$ cat src/rtl/distri_ram_dump_pkg.sv
// distri_ram_dump_pkg
//   Shared definitions for the distri_ram dump engine.
//   state_e : 2-bit FSM encoding.
//     S_IDLE  - waiting for start_i
//     S_RUN   - walking the RAM and loading the output register
//     S_DRAIN - last entry loaded; waiting for its handshake
package distri_ram_dump_pkg;

  typedef enum logic [1:0] {
    S_IDLE  = 2'd0,
    S_RUN   = 2'd1,
    S_DRAIN = 2'd2
  } state_e;

endpackage

$ cat src/rtl/distri_ram_dump.sv
// distri_ram_dump
//   Streams every entry of a distri_ram, from index 0 to ENTRY_NUM-1, over a
//   valid/ready stream. When clear_i is set with start_i, each entry is
//   written to zero in the same cycle it is accepted downstream.
//
// Ports
//   clk_i, rst_ni    clock, asynchronous active-low reset
//   start_i, clear_i start a dump when idle; clear_i selects zero-on-accept
//   busy_o, done_o   dump in progress; one-cycle completion pulse
//   ram_raddr_o      read address (combinational read data on ram_rdata_i)
//   ram_we_o, ram_waddr_o, ram_wdata_o   clear write port (data always 0)
//   m_valid_o, m_ready_i, m_data_o, m_index_o, m_last_o   output stream
//
// Stream handshake: an entry transfers on every rising edge where
// m_valid_o and m_ready_i are both high. Once m_valid_o is raised, it and all
// m_* payload outputs stay stable until that transfer; m_ready_i may change
// freely and has no combinational path to m_valid_o.
module distri_ram_dump
  import distri_ram_dump_pkg::*;
#(
  parameter int ENTRY_NUM = 32,
  parameter int XLEN      = 64,
  parameter int AWIDTH    = (ENTRY_NUM > 1) ? $clog2(ENTRY_NUM) : 1
) (
  input  logic              clk_i,
  input  logic              rst_ni,
  input  logic              start_i,
  input  logic              clear_i,
  output logic              busy_o,
  output logic              done_o,
  output logic [AWIDTH-1:0] ram_raddr_o,
  input  logic [XLEN-1:0]   ram_rdata_i,
  output logic              ram_we_o,
  output logic [AWIDTH-1:0] ram_waddr_o,
  output logic [XLEN-1:0]   ram_wdata_o,
  output logic              m_valid_o,
  input  logic              m_ready_i,
  output logic [XLEN-1:0]   m_data_o,
  output logic [AWIDTH-1:0] m_index_o,
  output logic              m_last_o
);

  localparam logic [AWIDTH-1:0] LAST_IDX = AWIDTH'(ENTRY_NUM - 1);

  state_e            state_q, state_d;
  logic [AWIDTH-1:0] rd_ptr;
  logic              clear_q;
  logic              load;
  logic              hs;
  logic              ptr_at_last;

  assign hs          = m_valid_o & m_ready_i;
  assign ptr_at_last = (rd_ptr == LAST_IDX);
  // The output register can take a new entry when it is empty or its
  // current entry is leaving this cycle.
  assign load        = (state_q == S_RUN) & (~m_valid_o | m_ready_i);

  assign ram_raddr_o = rd_ptr;
  // Clearing on the handshake cycle guarantees an entry is captured before
  // it is zeroed.
  assign ram_we_o    = hs & clear_q;
  assign ram_waddr_o = m_index_o;
  assign ram_wdata_o = '0;

  always_comb begin
    state_d = state_q;
    case (state_q)
      S_IDLE:  if (start_i) state_d = S_RUN;
      S_RUN:   if (load && ptr_at_last) state_d = S_DRAIN;
      S_DRAIN: if (hs) state_d = S_IDLE;
      default: state_d = S_IDLE;
    endcase
  end

  always_ff @(posedge clk_i or negedge rst_ni) begin
    if (!rst_ni) begin
      state_q   <= S_IDLE;
      rd_ptr    <= '0;
      clear_q   <= 1'b0;
      busy_o    <= 1'b0;
      done_o    <= 1'b0;
      m_valid_o <= 1'b0;
      m_data_o  <= '0;
      m_index_o <= '0;
      m_last_o  <= 1'b0;
    end else begin
      state_q <= state_d;
      done_o  <= 1'b0;

      if (state_q == S_IDLE && start_i) begin
        rd_ptr  <= '0;
        clear_q <= clear_i;
        busy_o  <= 1'b1;
      end

      if (load) begin
        m_data_o  <= ram_rdata_i;
        m_index_o <= rd_ptr;
        m_last_o  <= ptr_at_last;
        m_valid_o <= 1'b1;
        // Pointer parks on the last index so it never reaches ENTRY_NUM.
        if (!ptr_at_last) rd_ptr <= rd_ptr + 1'b1;
      end else if (hs) begin
        m_valid_o <= 1'b0;
      end

      if (state_q == S_DRAIN && hs) begin
        busy_o <= 1'b0;
        done_o <= 1'b1;
      end
    end
  end

endmodule

$ cat config.mk
export PLATFORM = ihp-sg13g2
export DESIGN_NAME = distri_ram_dump
export DESIGN_NICKNAME = d
export VERILOG_FILES = /design/src/rtl/distri_ram_dump_pkg.sv /design/src/rtl/distri_ram_dump.sv
export SDC_FILE = /design/constraint.sdc
export NUM_CORES = 1
export LEC_CHECK = 0
export BUFFER_PORTS_ARGS = -buffer_cell sg13g2_buf_2
export CELL_PAD_IN_SITES_DETAIL_PLACEMENT = 1
export CELL_PAD_IN_SITES_GLOBAL_PLACEMENT = 2
export CORE_MARGIN = 25
export CORE_UTILIZATION = 30
export CTS_BUF_LIST = sg13g2_buf_8
export DETAILED_ROUTE_END_ITERATION = 10
export PLACE_DENSITY = 0.85
export SKIP_CTS_REPAIR_TIMING = 1
export SLEW_MARGIN = 0
export SYNTH_ARGS = -nofsm -noshare
export SYNTH_HDL_FRONTEND = slang
export SYNTH_SLANG_ARGS = --single-unit
$ cat constraint.sdc
create_clock -name clk_i -period 1.3 [get_ports clk_i]
set_input_delay 0.39 -clock clk_i [delete_from_list [all_inputs] [get_ports clk_i]]
set_output_delay 0.39 -clock clk_i [all_outputs]
set_load 0.03 [all_outputs]
After elaboration in Yosys (flattened, before gate mapping)
Index checks and enable logic that the tools add are counted.

Muxes and demuxes: 12. Eq/ne operators: 6. Reductions and logical operators: 7. Add/subtract/negate cells: 1. Bitwise operators: 5.

Operators with widths (number): 2-to-1 mux 5 bit (3); 2-to-1 mux 2 bit (3); case mux 2 bit (3 select lines) (1); adder 5 x 1 -> 5 bit (second input constant) (1); equality test 5 bit (second input constant) (1); 2-to-1 mux 1 bit (5); != test 2 bit (second input constant) (2); nonzero test 2 bit (2); AND 1 bit (3); logical AND 1 bit (3); AND reduction 3 bit (1); equality test 2 x 1 -> 1 bit (second input constant) (1); equality test 2 bit (second input constant) (1); logical NOT 2 bit (1); != test 2 x 1 -> 1 bit (second input constant) (1); NOT 1 bit (1); bitwise OR 1 bit (1).

Bits of input ports: 69. Word-level logic and storage cells: 40. Flip-flop bits (word level): 81. Output and inout port bits: 148.

Longest topological paths before layout
Gate-level depths: netlist of the first run.

Depth in word-level cells: 6. Gate-level depth with buffers: 6. Mapped depth without buffers: 4.

Least setup slack after synthesis of the first run
OpenSTA, ideal clock, no wires.

Path type: input to register. Start: input m_ready_i. End: register m_data_o[30]. Data required time: 1.177 ns. Setup time: 0.123 ns. Cell stages on the path: 5. Data arrival time: 0.920 ns. Path buffers: 2. Setup slack: 0.256 ns. Path through: nand2b_2 and2_1 buf_8 buf_16 mux2_2.

Cells in the longest elaborated chain, start to end: 2.

RTL lines: start, declared (line distri_ram_dump.sv:37) `input logic m_ready_i,`; bitwise OR 1 bit (line distri_ram_dump.sv:56) `assign load = (state_q == S_RUN) & (~m_valid_o | m_ready_i);`; AND 1 bit (line distri_ram_dump.sv:56); end signal, assigned (line distri_ram_dump.sv:97) `m_data_o <= ram_rdata_i;`; end, declared (line distri_ram_dump.sv:38) `output logic [XLEN-1:0] m_data_o,`.

Every way passes these cells. A chain may end at the register's enable or synchronous reset.

Worst setup path in the final report of the first run
Start: register state_q[0]. End: register m_data_o[1].

Cells in the longest elaborated chain, start to end: 2.

RTL lines: start, declared (line distri_ram_dump.sv:45) `state_e state_q, state_d;`; start signal, assigned (line distri_ram_dump.sv:87) `state_q <= state_d;`; equality test 2 x 1 -> 1 bit (line distri_ram_dump.sv:56); AND 1 bit (line distri_ram_dump.sv:56).

Every way passes these cells.

==> results.yml, run 1 <==
clocking:
  clkTransAtPathRegs_ns: 0.03
  cts_buffers: 17
  insertion_delay_ns: 0.22
  cts-root-buf: "buf_8"
  htreeDepth: 4
  cts.path.max_buffers: 2
  cts_tree: "built"
  cts_sinks: 81
sta:
  post-route-period-util_pct: 87.7
  drv_fanout: 1
  hold_viol: 0
  finClkSkew_ns: 0.00217
  fin_ws_ns: 0.160
  rsz0062_at_grt: "false"
  fin_crit_ns: 1.14
  slew_viol_final: 0
  fin_tns_setup_ns: 0
  setup_viol: 0
  tightest_slew_ns: 0.217
  max_freq_mhz: 877
  max-slew-margin-rel_pct: 91.4
floorplanning:
  n_tap_cell: 0
  start_util_pct: 30.6
  num_io_pins: 217
  fp.dieW_um: 196
  rows: 38
  die_area_um2: 38300
  core_area_um2: 20800
  die_h_um: 196
route:
  wire_per_inst_um: 35.1
  ant_nets: 0
  drt_wl_total_um: 16700
  drt_iter0_markers: 92
  via_count: 2343
  drc: 0
  vias_per_cell: 4.93
  first_pass_iters: 4
cells_and_area:
  fillCellCount: 1424
  multiInputGateArea_um2: 1670
  antenna_cells: 0
  finalNetCount: 531
  post-route-util_pct: 40.1
  layout.area.seq_um2: 3970
  drive_above_1_share_pct: 41.5
  synthToLayoutAreaGrowth_pct: 30.9
hold_path:
  min_path_type: "flip-flop to flip-flop"
status:
  status: "complete, but fails checks"
  violations: "fanout limit"
setup_path:
  critPathTopFamily: "simple AND/OR/NAND/NOR gates"
  start_kind: "flip-flop"
  cp_slowest_cell: "dfrbpq_1"
  cp_data_arrival_time_ns: 1.24
  cp_data_required_time_ns: 1.40
  cpPeakStageDelay_ns: 0.21
  cp_max_fo: 7
  path_cells: "nor2b_2 > and2_1 > buf_8 > buf_1 > mux2_1"
  crit_buf_inv: 2
  critPathKind: "flip-flop to flip-flop"
  cp-end-kind: "flip-flop"
global_route:
  antenna_found_initial: 0
  grt_pass1_vias: 2703
  grt_pass1_wl_um: 23800
  grtUsageTotal_pct: 5.81
  grt_max_degree: 17
  grt-ovfl-total: 0
pwr:
  power_density_nw_per_um2: 897
  leakagePower_nw: 796
  vdd.ir_drop.worst_mv: 7.47
synth:
  synth_cell_types: 25
  synth.area.top_cells: "dfrbpq_1 (62%), mux2_1 (17%), buf_1 (7.9%)"
  syn_avg_cell_area_um2: 23.3
  synth_seq_cells: 81
  netlist.area_leader.share_pct: 62.3
  yosys_warnings: 1
  netlist_area_um2: 6370
  synth_top_area_cell: "dfrbpq_1"
  synth_cells: 274
  synth-seq-area-share_pct: 62.3
place:
  hpwlAfterDp_um: 14300
  finalWeightedCongestion: 0.576
  io_buffers: 152
  place_ws_ns: -0.0161
job:
  maxCapViolCount: 0
[placed cells by master, fill, tap and decap left out, types with 3 or more instances in the layout]
master	Yosys	routed
buf_2	0	158
dfrbpq_1	81	81
tielo	1	64
mux2_1	61	61
buf_8	7	24
inv_1	4	19
buf_1	69	16
o21ai_1	8	8
mux2_2	8	8
nand2_1	7	7
nor2_1	5	5
or2_1	3	3
[sequential cells by signal, summed over array words and instances, names as in the netlist]
signal       cells
m_index_o        5
clear_q          1
m_valid_o        1
m_last_o         1
ram_raddr_o      5
m_data_o        64
state_q          2
busy_o           1
done_o           1
[per-stage QoR]
step           total power, mW  cell area (µm²)  hold slack [ns]  cells
2_1_floorplan             5.24             6830            0.298    337
3_3_place_gp              5.84             7860            0.294    443
3_5_place_dp              5.88             7860            0.304    443
4_1_cts                   7.58             8350            0.308    475
5_1_grt                   7.81             8350            0.326    475
6_report                  7.49             8350            0.301    475
[power breakdown]
group	switching [mW]	total (mW)	internal, mW
clock network	0.676	1.66	0.986
logic	1.01	1.70	0.689
registers	0.209	4.12	3.92
total	1.90	7.49	5.59
[logic make-up (layout without fill, tap and decap cells)]
logic type                count (synthesis)  in the layout  share of synthesized area [%]
DFF                                      81             81                           62.3
muxes                                    69             69                           19.9
xor gates and xnor gates                  2              2                          0.455
buffers and inverters                    81            219                           11.5
and+or+nand+nor                          27             27                           3.76
AOI/OAI and AO/OA                        13             13                           2.05
other                                     1             64                          0.114
[worst reg2reg max path, stage by stage (launching register included)]
cell      delay (ns)
dfrbpq_1        0.21
nor2b_2         0.14
and2_1          0.17
buf_8           0.12
buf_1           0.18
mux2_1          0.21
[per-layer routing]
metal | vias to the layer above | global-route usage, % | routed length, µm
Metal1 | 1241 | - | -
Metal4 | 0 | 0 | 53
Metal3 | 14 | 10.3 | 8270
Metal2 | 1088 | 13.2 | 8340
Metal5 | - | 0 | 0
[cell usage after synthesis, drive strengths merged]
| library cell | count |
|---|---|
| tielo | 1 |
| and3 | 1 |
| mux2 | 69 |
| nand2 | 9 |
| buf | 77 |
| or2 | 3 |
| inv | 4 |
| dfrbpq | 81 |
| nor2 | 5 |
| o21ai | 8 |
| nor2b | 2 |
| and2 | 2 |
| xor2 | 1 |
| xnor2 | 1 |
| a21o | 2 |
| nand3 | 2 |
| a21oi | 3 |
| nand2b | 3 |
[final timing paths]
kind / slack (ns) / end / cells past startpoint / from
worst min-delay path: 0.30 / busy_o / 2 / busy_o
worst min register to register: 0.30 / busy_o / 2 / busy_o
worst max-delay path: 0.16 / m_data_o[1] / 5 / state_q[0]
min in group asynchronous: 0.43 / m_data_o[11] / 1 / rst_ni
max in group asynchronous: 0.54 / m_data_o[41] / 3 / rst_ni
worst max register to register: 0.16 / m_data_o[1] / 5 / state_q[0]
[final cells by class]
type,count,share of cell area [%]
multi-input combinational,111,20.0
inverter,4,0.261
sequential,81,47.5
tie,64,5.57
clock inverter,15,0.978
timing repair buffer,183,20.9
clock buffer,17,4.80
(Power assumes the default switching activity.)
==> run 2, diff against run 1 <==
==> constraint.sdc (replaced) <==
create_clock -name clk_i -period 1.3 [get_ports clk_i]
set_input_delay 0.39 -clock clk_i [delete_from_list [all_inputs] [get_ports clk_i]]
set_output_delay 0.39 -clock clk_i [all_outputs]
set_load 0.1 [all_outputs]
==> results.yml, run 2 (synthesis results as in run 1) <==
status:
  status: "complete, but fails checks"
  violations: "fanout limit"
place:
  hpwlAfterDp_um: 14300
  finalWeightedCongestion: 0.606
  io_buffers: 152
  placed_cells: 441
setup_path:
  regToRegStartpoint: "state_q[0]"
  critPathKind: "flip-flop to flip-flop"
  cp-end-kind: "flip-flop"
  cp_max_fo: 8
  rr_worst_depth: 5
  r2r_end: "m_data_o[38]"
  start_kind: "flip-flop"
  cp_data_required_time_ns: 1.40
  cp_data_arrival_time_ns: 1.22
  r2r_slack_ns: 0.18
clocking:
  htreeDepth: 4
  cts_tree: "built"
  cts_buffers: 17
  cts-root-buf: "buf_8"
  cts_sinks: 81
  clkTransAtPathRegs_ns: 0.03
  cts.path.max_buffers: 2
  insertion_delay_ns: 0.23
sta:
  fin_crit_ns: 1.12
  max-slew-margin-rel_pct: 90.7
  whs_ns: 0.302
  fin_tns_setup_ns: 0
  tightest_slew_ns: 0.234
  finClkSkew_ns: 0.00459
  post-route-period-util_pct: 86.1
  hold_viol: 0
  setup_viol: 0
  rsz0062_at_grt: "false"
  max_freq_mhz: 893
  slew_viol_final: 0
  drv_fanout: 1
route:
  first_pass_iters: 4
  ant_nets: 0
  wire_per_inst_um: 35.7
  via_count: 2373
  drt_iter0_markers: 57
  drc: 0
  drt_wl_total_um: 16900
  vias_per_cell: 5.02
global_route:
  grt_pass1_wl_um: 23700
  grt_pass1_vias: 2711
  grtUsageTotal_pct: 5.82
  grt-ovfl-total: 0
  grt_max_degree: 17
  antenna_found_initial: 0
cells_and_area:
  largest_register: "m_data_o"
  largest_reg_flops: 64
  fin_cells: 473
  drive_above_1_share_pct: 41.4
  final_cell_mix: "buf_2 (158), dfrbpq_1 (81), tielo (64)"
  layout_commonest_cell: "buf_2"
  finalNetCount: 529
  antenna_cells: 0
  synthToLayoutAreaGrowth_pct: 30.3
floorplanning:
  die_area_um2: 38300
  n_tap_cell: 0
  die_h_um: 196
  num_io_pins: 217
  rows: 38
  start_util_pct: 30.6
  fp.dieW_um: 196
  core_area_um2: 20800
hold_path:
  hold_depth: 2
  hold_start: "busy_o"
  holdPathEnd: "busy_o"
  min_path_type: "flip-flop to flip-flop"
pwr:
  combPwrFrac_pct: 36.1
  power_frac_seq_pct: 45.6
  clkPwrFrac_pct: 18.4
  vdd.ir_drop.worst_mv: 32.4
  p_int_mw: 5.59
  leakagePower_nw: 796
  power_switching_mw: 3.45
  swShare_pct: 38.1
  power_density_nw_per_um2: 1090
job:
  maxCapViolCount: 0
[run 2: cell types whose count changed in the layout (fill, tap and decap cells not counted)]
cell,delta
and3_1,-1
and3_2,+1
buf_4,-1
buf_8,-1
[run 2: worst max-delay path by stage]
stage / startpoint / to
after global routing: state_q[0] / m_data_o[40]
after detailed placement: m_ready_i / m_data_o[45]
after CTS: ram_raddr_o[1] / ram_raddr_o[1]
after floorplan: m_valid_o / ram_we_o
after global placement: m_ready_i / m_data_o[46]
final: state_q[0] / m_data_o[38]
[run 2: power groups by stage]
| stage | Combinational [mW] | Clock [mW] | Sequential (mW) |
|---|---|---|---|
| 3_5_place_dp | 3.27 | 0 | 4.16 |
| 2_1_floorplan | 1.15 | 0 | 5.64 |
| 3_3_place_gp | 3.24 | 0 | 4.14 |
| 5_1_grt | 3.37 | 1.80 | 4.18 |
| 6_report | 3.26 | 1.66 | 4.12 |
| 4_1_cts | 3.27 | 1.71 | 4.14 |
[run 2: per-layer routing]
metal	routed length (µm)	global-route usage, %	share of wire, %
Metal2	8340	12.8	49
Metal3	8500	10.7	50
Metal4	26	0	0.15
Metal5	0	0	0
[run 2: layout make-up]
| type | instances | area, µm² |
|---|---|---|
| Inverter | 4 | 21.8 |
| Clock buffer | 17 | 401 |
| Timing Repair Buffer | 181 | 1710 |
| Tie cell | 64 | 464 |
| Multi-Input combinational cell | 111 | 1670 |
| Sequential cell | 81 | 3970 |
| Fill cell | 1422 | 12500 |
| Clock inverter | 15 | 81.6 |
[run 2: worst max-delay path, cell delays in order (launching register included)]
cell,delay [ns]
dfrbpq_1,0.20
nor2b_2,0.14
and2_1,0.17
buf_8,0.12
buf_1,0.16
mux2_1,0.20
[run 2: per-stage QoR]
stage	setup slack, ns	util [%]	power (mW)	instance area [µm²]
CTS	0.150	39.9	9.12	8310
detailed placement	-0.00757	37.6	7.42	7830
global route	0.0933	39.9	9.34	8310
floorplan	0.0344	-	6.79	6830
global placement	0.0335	37.6	7.39	7830
finish	0.180	39.9	9.04	8310
==> run 3, diff against run 2 <==
--- a/config.mk
+++ b/config.mk
@@ -5,6 +5,7 @@
 export SDC_FILE = /design/constraint.sdc
 export NUM_CORES = 1
 export LEC_CHECK = 0
+export ABC_AREA = 1
 export BUFFER_PORTS_ARGS = -buffer_cell sg13g2_buf_2
 export CELL_PAD_IN_SITES_DETAIL_PLACEMENT = 1
 export CELL_PAD_IN_SITES_GLOBAL_PLACEMENT = 2
@@ -12,7 +13,7 @@
 export CORE_UTILIZATION = 30
 export CTS_BUF_LIST = sg13g2_buf_8
 export DETAILED_ROUTE_END_ITERATION = 10
-export PLACE_DENSITY = 0.85
+export PLACE_DENSITY = 0.86
 export SKIP_CTS_REPAIR_TIMING = 1
 export SLEW_MARGIN = 0
 export SYNTH_ARGS = -nofsm -noshare
==> results.yml, run 3 <==
cells_and_area:
  finalNetCount: 538
  synthToLayoutAreaGrowth_pct: 30.4
  largest_reg_flops: 64
  antenna_cells: 0
  drive_above_1_share_pct: 39.8
  layout_commonest_cell: "buf_2"
  final_cell_mix: "buf_2 (164), dfrbpq_1 (80), mux2_1 (66)"
  largest_register: "m_data_o"
  post-route-util_pct: 39.8
  fillCellCount: 1444
setup_path:
  r2r_slack_ns: 0.31
  critPathKind: "input pin to output pin"
  start_kind: "input pin"
  cp-end-kind: "output pin"
  cpPeakStageDelay_ns: 0.12
  cp_max_fo: 3
  cp_slowest_cell: "buf_16"
  cp_data_required_time_ns: 0.91
  r2r_end: "state_q[0]"
  cp_data_arrival_time_ns: 0.77
  path_cells: "buf_2 > nand2_1 > nor2b_2 > buf_16"
  crit_start: "m_ready_i"
  rr_worst_depth: 8
  regToRegStartpoint: "state_q[0]"
clocking:
  cts.path.max_buffers: 2
  cts_tree: "built"
  cts-root-buf: "buf_8"
  cts_buffers: 17
  clkTransAtPathRegs_ns: 0.03
  insertion_delay_ns: 0.23
  cts_sinks: 81
  htreeDepth: 4
route:
  vias_per_cell: 4.82
  wl_metal4_um: 75
  drc: 0
  wl_metal3_um: 8170
  via_count: 2324
  first_pass_iters: 4
  wire_per_inst_um: 35.0
  dr.max_layer_used: "Metal4"
  wl_metal2_um: 8630
  drt_iter0_markers: 75
  ant_nets: 0
  drt_wl_total_um: 16900
synth:
  syn_avg_cell_area_um2: 22.5
  synth.most_common_cell: "dfrbpq_1"
  netlist_area_um2: 6360
  netlist.area_leader.share_pct: 62.4
  synth_seq_cells: 81
  synth_cells: 282
  yosys_warnings: 1
  synth.area.top_cells: "dfrbpq_1 (62%), mux2_1 (19%), buf_1 (7.9%)"
  synth_top_area_cell: "dfrbpq_1"
  synth_cell_types: 21
  ys_top_cells_by_count: "dfrbpq_1 (81), buf_1 (69), mux2_1 (66)"
  yosys_most_used_dff: "dfrbpq_1"
  synth-seq-area-share_pct: 62.4
global_route:
  grt_max_degree: 17
  antenna_found_initial: 0
  grt_pass1_vias: 2689
  grtUsageTotal_pct: 5.84
  grt-ovfl-total: 0
  grt_pass1_wl_um: 23700
floorplanning:
  num_io_pins: 217
  rows: 38
  start_util_pct: 30.5
  die_h_um: 196
  n_tap_cell: 0
  core_area_um2: 20800
  die_area_um2: 38200
  fp.dieW_um: 196
sta:
  max_freq_mhz: 861
  finClkSkew_ns: 0.00286
  slew_viol_final: 0
  fin_crit_ns: 1.16
  setup_viol: 0
  hold_viol: 0
  drv_fanout: 1
  rsz0062_at_grt: "false"
  fin_tns_setup_ns: 0
  fin_ws_ns: 0.139
  max-slew-margin-rel_pct: 88.1
  post-route-period-util_pct: 89.3
  tightest_slew_ns: 0.299
  whs_ns: 0.297
place:
  io_buffers: 152
  place_ws_ns: 0.0170
  hpwlAfterDp_um: 14400
  finalWeightedCongestion: 0.609
hold_path:
  hold_depth: 2
  holdPathEnd: "m_last_o"
  min_path_type: "flip-flop to flip-flop"
  hold_start: "m_last_o"
status:
  status: "complete, but fails checks"
  violations: "fanout limit"
pwr:
  vdd.ir_drop.worst_mv: 7.39
  power_mw: 9.25
  power_density_nw_per_um2: 1120
  leakagePower_nw: 794
job:
  maxCapViolCount: 0
[run 3: cells by family (layout without fill, tap and decap cells)]
family | count (synthesis) | in the layout | synth area share [%]
other | 1 | 64 | 0.114
and+or+nand+nor | 31 | 31 | 3.94
DFF | 81 | 81 | 62.4
AOI/OAI and AO/OA | 13 | 13 | 1.94
buffers and inverters | 90 | 227 | 12.8
muxes | 66 | 66 | 18.8
[run 3: layer usage]
layer   vias up  global-route usage (%)
Metal5        -                       0
Metal4        0                       0
Metal3       13                    10.3
Metal2     1060                    13.4
Metal1     1251                       -
[run 3: layout make-up]
type	instances	area, µm²	share of cell area [%]
Sequential cell	81	3970	47.9
Timing Repair Buffer	183	1730	20.9
Multi-Input combinational cell	110	1570	19.0
Tie cell	64	464	5.60
Clock buffer	17	401	4.84
Clock inverter	15	81.6	0.985
Inverter	12	68.9	0.832
[run 3: power by group]
part | switching [mW] | internal, mW
Combinational | 2.70 | 0.732
Clock | 0.688 | 0.986
Sequential | 0.190 | 3.95
[run 3: worst max-delay path by stage]
stage	slack, ns	cells after the start	to
finish	0.14	4	ram_we_o
CTS	0.13	3	ram_we_o
global placement	0.07	7	m_data_o[6]
global route	0.08	3	ram_we_o
floorplan	0.04	1	ram_waddr_o[1]
detailed placement	0.02	7	m_data_o[32]
[run 3: worst max-delay path, delay by kind of cell]
family | cells | cell delay (ns)
AND/OR/NAND/NOR | 2 | 0.20
buffers and inverters | 2 | 0.18
[run 3: per-stage QoR]
stage	cells	area [µm²]
2_1_floorplan	345	6820
3_3_place_gp	450	7810
3_5_place_dp	450	7810
4_1_cts	482	8290
5_1_grt	482	8290
6_report	482	8290
